`src/rtl/tube_pkg.sv`:
```
// Shared definitions for the seven-segment tube display controller:
// register offsets, CTRL bit positions, scan FSM states, the shadow
// frame record and the hex-to-segment lookup table.
package tube_pkg;

  localparam logic [31:0] TUBE_DATA_OFS = 32'd0;
  localparam logic [31:0] TUBE_CTRL_OFS = 32'd4;

  localparam int CTRL_EN_BIT = 0;
  localparam int CTRL_DP_LSB = 4;
  localparam int CTRL_DP_MSB = 7;

  typedef enum logic {
    IDLE = 1'b0,
    SCAN = 1'b1
  } tube_state_t;

  // Frame-aligned copy of what is on the tubes: dp[k] and nibble k belong to digit k.
  typedef struct packed {
    logic [3:0]  dp;
    logic [15:0] data;
  } tube_shadow_t;

  // Segment patterns g..a for hex 0..F; element 0 is the pattern for '0'.
  localparam logic [0:15][6:0] SEG7_TABLE = {
    7'h3F, 7'h06, 7'h5B, 7'h4F, 7'h66, 7'h6D, 7'h7D, 7'h07,
    7'h7F, 7'h6F, 7'h77, 7'h7C, 7'h39, 7'h5E, 7'h79, 7'h71
  };

endpackage

```
`src/rtl/tube_display_ctrl_if.sv`:
```
// CPU data-memory bus slice seen by the tube display peripheral.
interface tube_display_ctrl_if;

  // Bus protocol: there is no valid/ready pair. MemWrite is a one-cycle
  // store strobe sampled on the sysclk edge together with MemBus_Address and
  // MemBus_Write_Data; the slave always accepts. MemRead qualifies a load and
  // Device_Read_Data answers combinationally in the same cycle, 0 when the
  // address does not hit a register or MemRead is low.
  logic [31:0] MemBus_Address;
  logic [31:0] MemBus_Write_Data;
  logic        MemWrite;
  logic        MemRead;
  logic [31:0] Device_Read_Data;

  modport master (
    output MemBus_Address,
    output MemBus_Write_Data,
    output MemWrite,
    output MemRead,
    input  Device_Read_Data
  );

  modport slave (
    input  MemBus_Address,
    input  MemBus_Write_Data,
    input  MemWrite,
    input  MemRead,
    output Device_Read_Data
  );

endinterface

```
`src/rtl/seg7_decoder.sv`:
```
// Combinational hex nibble to seven-segment (g..a) decoder with a blank input.
module seg7_decoder
  import tube_pkg::*;
(
  input  logic [3:0] nibble,
  input  logic       blank,
  output logic [6:0] seg
);

  // Table lookup, forced dark when blanked.
  always_comb begin
    seg = blank ? 7'h00 : SEG7_TABLE[nibble];
  end

endmodule

```
`src/rtl/tube_display_ctrl.sv`:
```
// Memory-mapped 4-digit seven-segment display controller.
// DATA at BASE_ADDR, CTRL at BASE_ADDR+4 (EN = bit0, DP for digits 3..0 = bits 7:4).
// Each digit is lit for SCAN_DIV cycles; the value shown is a shadow copy
// refreshed only at frame boundaries so a frame never mixes two values.
// Optional build macro TUBE_LEADING_ZERO_BLANK_EN blanks leading zero digits 3..1.
module tube_display_ctrl
  import tube_pkg::*;
#(
  parameter logic [31:0] BASE_ADDR = 32'h4000_0010,
  parameter int          SCAN_DIV  = 100_000
) (
  input  logic                sysclk,
  input  logic                reset,
  tube_display_ctrl_if.slave  bus,
  output logic [3:0]          tube_select,
  output logic [7:0]          tube_segment,
  output tube_state_t         dbg_state
);

  localparam int                DIV_W    = (SCAN_DIV > 2) ? $clog2(SCAN_DIV) : 1;
  localparam logic [DIV_W-1:0]  DIV_LAST = DIV_W'(SCAN_DIV - 1);

  logic [15:0]      data_r;
  logic [7:0]       ctrl_r;
  logic             hit_data;
  logic             hit_ctrl;
  logic             en;

  tube_state_t      state_q, state_d;
  logic [DIV_W-1:0] div_q, div_d;
  logic [1:0]       digit_q, digit_d;
  tube_shadow_t     shadow_q, shadow_d;
  tube_shadow_t     live_frame;

  logic [3:0]       cur_nibble;
  logic             cur_blank;
  logic [6:0]       cur_seg;
  logic             unused_wdata;

  assign hit_data     = (bus.MemBus_Address == BASE_ADDR + TUBE_DATA_OFS);
  assign hit_ctrl     = (bus.MemBus_Address == BASE_ADDR + TUBE_CTRL_OFS);
  assign en           = ctrl_r[CTRL_EN_BIT];
  assign live_frame   = '{dp: ctrl_r[CTRL_DP_MSB:CTRL_DP_LSB], data: data_r};
  assign dbg_state    = state_q;
  assign unused_wdata = ^{bus.MemBus_Write_Data[31:16], bus.MemBus_Write_Data[3:1]};

  // CPU-visible registers; reserved CTRL bits are stored as zero.
  always_ff @(posedge sysclk or posedge reset) begin
    if (reset) begin
      data_r <= 16'h0;
      ctrl_r <= 8'h00;
    end else if (bus.MemWrite) begin
      if (hit_data) data_r <= bus.MemBus_Write_Data[15:0];
      if (hit_ctrl) ctrl_r <= {bus.MemBus_Write_Data[7:4], 3'b000, bus.MemBus_Write_Data[0]};
    end
  end

  // Side-effect-free load path, zero unless a register is addressed.
  always_comb begin
    bus.Device_Read_Data = 32'h0;
    if (bus.MemRead && hit_data) bus.Device_Read_Data = {16'h0, data_r};
    else if (bus.MemRead && hit_ctrl) bus.Device_Read_Data = {24'h0, ctrl_r};
  end

  // Scan state, divider, digit index and shadow frame registers.
  always_ff @(posedge sysclk or posedge reset) begin
    if (reset) begin
      state_q  <= IDLE;
      div_q    <= '0;
      digit_q  <= 2'd0;
      shadow_q <= '0;
    end else begin
      state_q  <= state_d;
      div_q    <= div_d;
      digit_q  <= digit_d;
      shadow_q <= shadow_d;
    end
  end

  // Scan sequencing: start a frame on EN, advance digits every SCAN_DIV
  // cycles, reload the shadow only when digit 3 hands back to digit 0.
  always_comb begin
    state_d  = state_q;
    div_d    = div_q;
    digit_d  = digit_q;
    shadow_d = shadow_q;
    case (state_q)
      IDLE: begin
        div_d   = '0;
        digit_d = 2'd0;
        if (en) begin
          state_d  = SCAN;
          shadow_d = live_frame;
        end
      end
      SCAN: begin
        if (!en) begin
          state_d = IDLE;
          div_d   = '0;
          digit_d = 2'd0;
        end else if (div_q == DIV_LAST) begin
          div_d   = '0;
          digit_d = digit_q + 2'd1;
          if (digit_q == 2'd3) shadow_d = live_frame;
        end else begin
          div_d = div_q + DIV_W'(1);
        end
      end
      default: state_d = IDLE;
    endcase
  end

  assign cur_nibble = shadow_q.data[{digit_q, 2'b00} +: 4];

`ifdef TUBE_LEADING_ZERO_BLANK_EN
  // A digit above 0 is blank when it and every higher nibble are zero.
  always_comb begin
    cur_blank = 1'b0;
    case (digit_q)
      2'd1:    cur_blank = (shadow_q.data[15:4]  == 12'h0);
      2'd2:    cur_blank = (shadow_q.data[15:8]  == 8'h0);
      2'd3:    cur_blank = (shadow_q.data[15:12] == 4'h0);
      default: cur_blank = 1'b0;
    endcase
  end
`else
  // Leading zeros are shown like any other digit.
  always_comb begin
    cur_blank = 1'b0;
  end
`endif

  seg7_decoder u_seg7_decoder (
    .nibble (cur_nibble),
    .blank  (cur_blank),
    .seg    (cur_seg)
  );

  // Registered tube drive, dark whenever the scanner is idle.
  always_ff @(posedge sysclk or posedge reset) begin
    if (reset) begin
      tube_select  <= 4'b0000;
      tube_segment <= 8'h00;
    end else if (state_q == SCAN) begin
      tube_select  <= 4'b0001 << digit_q;
      tube_segment <= {shadow_q.dp[digit_q], cur_seg};
    end else begin
      tube_select  <= 4'b0000;
      tube_segment <= 8'h00;
    end
  end

endmodule
```
`src/flat_wrapper.sv`:
```
// flat-port wrapper written by rule: the top's interface ports become plain ports
module tube_display_ctrl_flat import tube_pkg::*;
#(
  parameter logic [31:0] BASE_ADDR = 32'h4000_0010,
  parameter int          SCAN_DIV  = 100_000
)
  (sysclk, reset, tube_select, tube_segment, dbg_state, bus_MemBus_Address, bus_MemBus_Write_Data, bus_MemWrite, bus_MemRead, bus_Device_Read_Data);
  tube_display_ctrl_if bus_i ();
  input  logic sysclk;
  input  logic reset;
  output logic [3:0] tube_select;
  output logic [7:0] tube_segment;
  output tube_state_t dbg_state;
  input wire logic [$bits(bus_i.MemBus_Address)-1:0] bus_MemBus_Address;
  input wire logic [$bits(bus_i.MemBus_Write_Data)-1:0] bus_MemBus_Write_Data;
  input wire logic [$bits(bus_i.MemWrite)-1:0] bus_MemWrite;
  input wire logic [$bits(bus_i.MemRead)-1:0] bus_MemRead;
  output wire logic [$bits(bus_i.Device_Read_Data)-1:0] bus_Device_Read_Data;
  assign bus_i.MemBus_Address = bus_MemBus_Address;
  assign bus_i.MemBus_Write_Data = bus_MemBus_Write_Data;
  assign bus_i.MemWrite = bus_MemWrite;
  assign bus_i.MemRead = bus_MemRead;
  assign bus_Device_Read_Data = bus_i.Device_Read_Data;
  tube_display_ctrl #(.BASE_ADDR(BASE_ADDR), .SCAN_DIV(SCAN_DIV)) u_core (.sysclk(sysclk), .reset(reset), .bus(bus_i), .tube_select(tube_select), .tube_segment(tube_segment), .dbg_state(dbg_state));
endmodule
```
`config.mk`:
```
export PLATFORM = asap7
export DESIGN_NAME = tube_display_ctrl_flat
export DESIGN_NICKNAME = d
export VERILOG_FILES = /design/src/rtl/tube_pkg.sv /design/src/rtl/tube_display_ctrl_if.sv /design/src/rtl/seg7_decoder.sv /design/src/rtl/tube_display_ctrl.sv /design/src/flat_wrapper.sv
export SDC_FILE = /design/constraint.sdc
export NUM_CORES = 1
export LEC_CHECK = 0
export BUFFER_PORTS_ARGS = -buffer_cell BUFx2_ASAP7_75t_R
export CORE_MARGIN = 1
export CORE_UTILIZATION = 60
export CORNER = TC
export CTS_BUF_LIST = BUFx4_ASAP7_75t_R
export CTS_CLUSTER_DIAMETER = 30
export DETAILED_ROUTE_END_ITERATION = 10
export GPL_ROUTABILITY_DRIVEN = 0
export PLACE_DENSITY = 0.89
export SYNTH_ARGS = -nofsm -noshare
export SYNTH_HDL_FRONTEND = slang
export SYNTH_SLANG_ARGS = --single-unit
```
`constraint.sdc`:
```
# times in ps, capacitances in fF
create_clock -name sysclk -period 672 [get_ports sysclk]
set_input_delay 201.6 -clock sysclk [delete_from_list [all_inputs] [get_ports sysclk]]
set_output_delay 201.6 -clock sysclk [all_outputs]
set_load 2 [all_outputs]
```
Word level (Yosys, flattened, before mapping)
Memory sizes are Yosys's and may differ from the RTL's.
Cells that the tools add are included.
- word-level logic and storage cells: 52
- output and inout bits: 45
- bits in read-only memories: 112
- memories: 1
- flip-flop bits (word level): 73
- memories (name ; words ; bits a word ; read ports ; clocked after memory_dff ; wr ports ; RTL line ; RTL):
    (no name shown) ; 16 ; 7 ; 1 ; 0 ; 0 ; seg7_decoder.sv:12 ; seg = blank ? 7'h00 : SEG7_TABLE[nibble];
- muxes and demuxes: 20
- reduce and logical (&&, ||, !) cells: 5
- bitwise operators: 2
- eq/ne operators: 9
- $lt $le $gt $ge: 2
- add/sub/neg operators: 2
- shift operators: 2
- operators with widths (cell ; count):
    20-bit two-way mux ; 4
    32-bit by 31-bit equality test with 1-bit output (second input constant) ; 2
    20-bit one-hot mux with 2 select lines ; 1
    17-bit two-way mux ; 2
    17-bit one-hot mux with 2 select lines ; 1
    32-bit two-way mux ; 1
    17-bit by 1-bit adder with 17-bit output (second input constant) ; 1
    17-bit equality test (second input constant) ; 1
    8-bit two-way mux ; 2
    16-bit by 5-bit indexed part select with 4-bit output ; 1
    7-bit two-way mux ; 2
    5-bit >= comparator (second input constant) ; 1
    4-bit inverter with 5-bit output ; 1
    2-bit two-way mux ; 2
    4-bit two-way mux ; 1
    2-bit by 1-bit != test with 1-bit output (second input constant) ; 2
    2-bit != test (second input constant) ; 2
    2-bit one-hot mux with 2 select lines ; 1
    2-bit AND reduction ; 2
    4-bit AND reduction ; 1
    1-bit by 2-bit << shifter with 4-bit output (first input constant) ; 1
    2-bit by 3-bit less-than comparator with 1-bit output (second input constant) ; 1
    3-bit != test (second input constant) ; 1
    2-bit by 1-bit adder with 2-bit output (second input constant) ; 1
    5 further kinds ; 7

Logic depth before layout (Yosys ltp)
- depth in word-level cells: 6
- gate-level depth with buffers: 8
- mapped depth without buffers: 5

By module
From an unflattened synthesis, not the netlist that was laid out.
- cell total of the unflattened synthesis: 414
- area total of the unflattened synthesis: 58.699 sq um
- by module, submodules not included (module ; area an instance (sq um) ; times used ; cells an instance):
    tube_display_ctrl ; 54.777 ; 1 ; 375
    seg7_decoder ; 3.922 ; 1 ; 39

Worst setup path before layout
No wires, ideal clock.
- kind: input to output
- from: in bus_MemBus_Address[24]
- to: out bus_Device_Read_Data[10]
- data arrival time: 372.5 ps
- buffers on the path: 1
- stages on the path: 5
- slack: 97.9 ps
- cells stage by stage: OR4x1 NOR2x1 AND5x1 BUFx2 AND3x1
- longest elaborated chain between the ends: 3
- RTL lines (element ; RTL line ; RTL):
    start: declaration ; flat_wrapper.sv:14 ; input wire logic [$bits(bus_i.MemBus_Address)-1:0] bus_MemBus_Address;
    32-bit by 31-bit equality test with 1-bit output ; tube_display_ctrl.sv:40 ; assign hit_data = (bus.MemBus_Address == BASE_ADDR + TUBE_DATA_OFS);
    1-bit logical AND ; tube_display_ctrl.sv:61 ; if (bus.MemRead && hit_data) bus.Device_Read_Data = {16'h0, data_r};
    32-bit two-way mux ; tube_display_ctrl.sv:61 ;
    end: declaration ; flat_wrapper.sv:18 ; output wire logic [$bits(bus_i.Device_Read_Data)-1:0] bus_Device_Read_Data;
Every way passes these cells.

Final worst setup path
- from: in bus_MemBus_Address[6]
- to: out bus_Device_Read_Data[6]
- longest elaborated chain between the ends: 4
- RTL lines (element ; RTL line ; RTL):
    32-bit by 31-bit equality test with 1-bit output ; tube_display_ctrl.sv:41 ; assign hit_ctrl = (bus.MemBus_Address == BASE_ADDR + TUBE_CTRL_OFS);
    1-bit logical AND ; tube_display_ctrl.sv:62 ; else if (bus.MemRead && hit_ctrl) bus.Device_Read_Data = {24'h0, ctrl_r};
    8-bit two-way mux ; tube_display_ctrl.sv:62 ;
    32-bit two-way mux (*) ; tube_display_ctrl.sv:61 ;
Mark *: on every way between the ends. The rest lies on a longest branch, timed or not.

==> results.yml <==
timing:
  worst_slew_pin_slew_ps: 215
  fmax_mhz: 1590
  fin_worst_hold_slack_ps: 56.6
  finalSetupViolCount: 0
  slew_headroom: 0.329
  hold_viol: 0
  fin_tns_setup_ps: 0
  rsz0062_at_grt: "false"
  worst_clock_skew_ps: 4.68
  final.setup.worst_slack_ps: 44.3
  drv_slew: 0
  tcrit_tclk_final: 0.934
  period_needed_ps: 628
yosys:
  dominant_combinational_cell_family_by_area_after_synthesis: "simple AND/OR/NAND/NOR gates"
  share_of_synthesized_area_occupied_by_flip_flops_and_latches: 0.464
  yosys.area_share.adder: 0.00220
  netlist-cell-type-count: 34
  synth_async_sr_flop_share: 1.00
  syn_avg_cell_area_um2: 0.140
  synthSimpleGateAreaFrac: 0.214
  postSynth.topFlopCell: "DFFASRHQNx1_ASAP7_75t_R"
  synth_compound_area_frac: 0.208
  mappedNetlistArea_um2: 59.6
  postSynthRegisterBits: 73
  yosys_warnings: 1
  synthCells: 425
  post_synth_xor_area_fraction: 0.0164
clock_network:
  clkTransAtPathRegs_ps: 24
  post_cts.repair.setup_buffers: 0
  number_of_clock_buffers_inserted_by_tritoncts: 9
  total_of_cells_resized_after_clock_tree_synthesis: 0
  root_buffer: "BUFx4_ASAP7_75t_R"
  tritoncts: "built"
  numClockSinks: 73
  cts-hold-fix-buffers: 0
  clk_latency_ps: 63
  cts.path.max_buffers: 2
  cts.htree.levels: 3
routing:
  drt_pass1_iterations: 4
  viasPerCell: 6.70
  detail_route.drc_violations: 0
  routed_wire_length_um: 1080
  detail-route-antenna-nets: 0
  dr_total_vias: 4325
  routedWlPerCell_um: 1.67
  first_iter_violations: 109
run:
  max_cap_viol_count: 0
final_layout:
  n_antenna_cell: 0
  final_net_count: 637
  final-instance-count-excl-fill: 646
  fill_cells: 501
  area_growth_syn_to_layout_pct: 17.5
  layout.cells.most_common_list: "80 x BUFx2_ASAP7_75t_R, 73 x DFFASRHQNx1_ASAP7_75t_R, 73 x TIEHIx1_ASAP7_75t_R, 56 x INVx1_ASAP7_75t_R, 44 x OA21x2_ASAP7_75t_R"
  layout_commonest_cell: "BUFx2_ASAP7_75t_R"
  post_route_cells_drive_above_1_share: 0.333
  final_util: 0.725
setup_path:
  start_kind: "input pin"
  critPathArrivalTime_ps: 426
  worstSetupEndpointType: "primary output"
  type_of_the_worst_setup_path: "input pin to primary output"
  worst_r2r_startpoint: "u_core.div_q[12]"
  critical_path_required_ps: 470
  crit_buf_inv: 2
  worst-r2r-setup-slack_ps: 242
  critPathSlowestCell: "AND5x1_ASAP7_75t_R"
  timing.critical_path.fanout_max: 16
  crit_path_cell_trace: "BUFx2 -> NOR2x1 -> AND5x1 -> AND5x1 -> OA211x2 -> BUFx2"
  timing.critical_path.slowest_cell_delay_ps: 85
  endpoint_of_the_worst_slack_reg_to_reg_timing_path: "u_core.shadow_q[13]"
  timing.reg2reg.worst_path_depth: 5
  critPathTopFamily: "simple AND/OR/NAND/NOR gates"
pwr:
  power_per_cell_area_nw_per_um2: 2240
  peakVddDrop_uv: 908
  leakagePower_nw: 54.7
floorplan:
  core_area_um2: 96.6
  overall_die_area_um2: 143
  initial_core_utilization: 0.618
  pin_count: 113
  fp.dieH_um: 12.0
  num_rows: 36
  die_width_um: 12.0
grt:
  overflow: 0
  grtUsageTotal: 0.0935
  first_pass_grt_wire_length_um: 1810
  maximum_number_of_pins_on_one_net_before_global_route_repair: 51
  first_global_vias: 4116
placed_design:
  portBuffers: 80
  placed_instance_count: 630
  pre_cts_ws_ps: 45.7
  dp.final_hpwl_um: 837
min_path:
  hold-path-cell-count: 1
  hold-path-endpoint: "u_core.shadow_q[10]"
  worst_hold_startpoint: "u_core.shadow_q[10]"
  hp-class: "register to register"
outcome:
  outcome: "complete, no violations"
[sequential cells by signal, indices dropped and copies added, names as in the netlist]
signal and cells:
u_core.ctrl_r 5, u_core.data_r 16, u_core.dbg_state 1, u_core.digit_q 2, u_core.div_q 17, u_core.shadow_q 20, u_core.tube_segment 8, u_core.tube_select 4
[kinds of logic (layout without fill, tap and decap cells)]
logic type      Yosys count  count (layout)
compound gates          109             109
xor+xnor                  6               6
fa+ha+maj                 1               1
buf+inv                  96             158
flops                    73              73
other cells               2              89
simple gates            138             138
[worst max-delay path by stage]
stage	from	to	slack [ps]	cells after the start
floorplan	bus_MemBus_Address[24]	bus_Device_Read_Data[10]	98	5
CTS	bus_MemBus_Address[6]	bus_Device_Read_Data[6]	45	6
finish	bus_MemBus_Address[6]	bus_Device_Read_Data[6]	44	6
global placement	bus_MemBus_Address[6]	bus_Device_Read_Data[0]	48	6
global route	bus_MemBus_Address[25]	bus_Device_Read_Data[6]	38	6
detailed placement	bus_MemBus_Address[6]	bus_Device_Read_Data[0]	46	6
[where the power goes]
part | total, W | switching, W | internal (W)
Clock | 0.0000725 | 0.0000450 | 0.0000275
Sequential | 0.0000684 | 0.0000000000125 | 0.0000684
Combinational | 0.0000159 | 0.0000109 | 0.00000502
Total | 0.000157 | 0.0000559 | 0.000101
[layout make-up]
type	instances	area, um^2	share of cell area
Timing Repair Buffer	84	6.18	0.0882
Clock buffer	9	0.919	0.0131
Inverter	58	2.57	0.0366
Tap cell	72	2.10	0.0300
Tie cell	89	3.89	0.0556
Sequential cell	73	27.7	0.395
Clock inverter	7	0.467	0.00666
Multi-Input combinational cell	254	26.3	0.375
[metrics by stage]
| step | total power [W] | instance area [um^2] |
|---|---|---|
| final | 0.000157 | 70.1 |
| after floorplan | 0.0000809 | 63.5 |
| after detailed placement | 0.0000863 | 68.7 |
| after global routing | 0.000162 | 70.1 |
| after CTS | 0.000157 | 70.1 |
| after global placement | 0.0000860 | 68.7 |
[routing by layer]
metal	track usage	vias to the layer above	routed length, um
M7	0	-	0
M6	0	0	0
M5	0.0291	0	28
M4	0.0423	39	144
M3	0.187	323	541
M2	0.201	2318	367
M1	-	1645	-
[synthesized netlist by cell type (12+ instances only)]
| cell | number | area share |
|---|---|---|
| AND2x2_ASAP7_75t_R | 12 | 0.018 |
| AND3x1_ASAP7_75t_R | 29 | 0.043 |
| AO21x1_ASAP7_75t_R | 23 | 0.034 |
| AOI21x1_ASAP7_75t_R | 13 | 0.025 |
| BUFx2_ASAP7_75t_R | 35 | 0.043 |
| DFFASRHQNx1_ASAP7_75t_R | 73 | 0.46 |
| INVx1_ASAP7_75t_R | 57 | 0.042 |
| NAND2x1_ASAP7_75t_R | 24 | 0.035 |
| NOR2x1_ASAP7_75t_R | 15 | 0.022 |
| OA211x2_ASAP7_75t_R | 14 | 0.027 |
| OA21x2_ASAP7_75t_R | 44 | 0.075 |
| OR3x1_ASAP7_75t_R | 18 | 0.026 |
| OR4x1_ASAP7_75t_R | 17 | 0.029 |
Note: power is estimated with default switching activity, not from simulation.
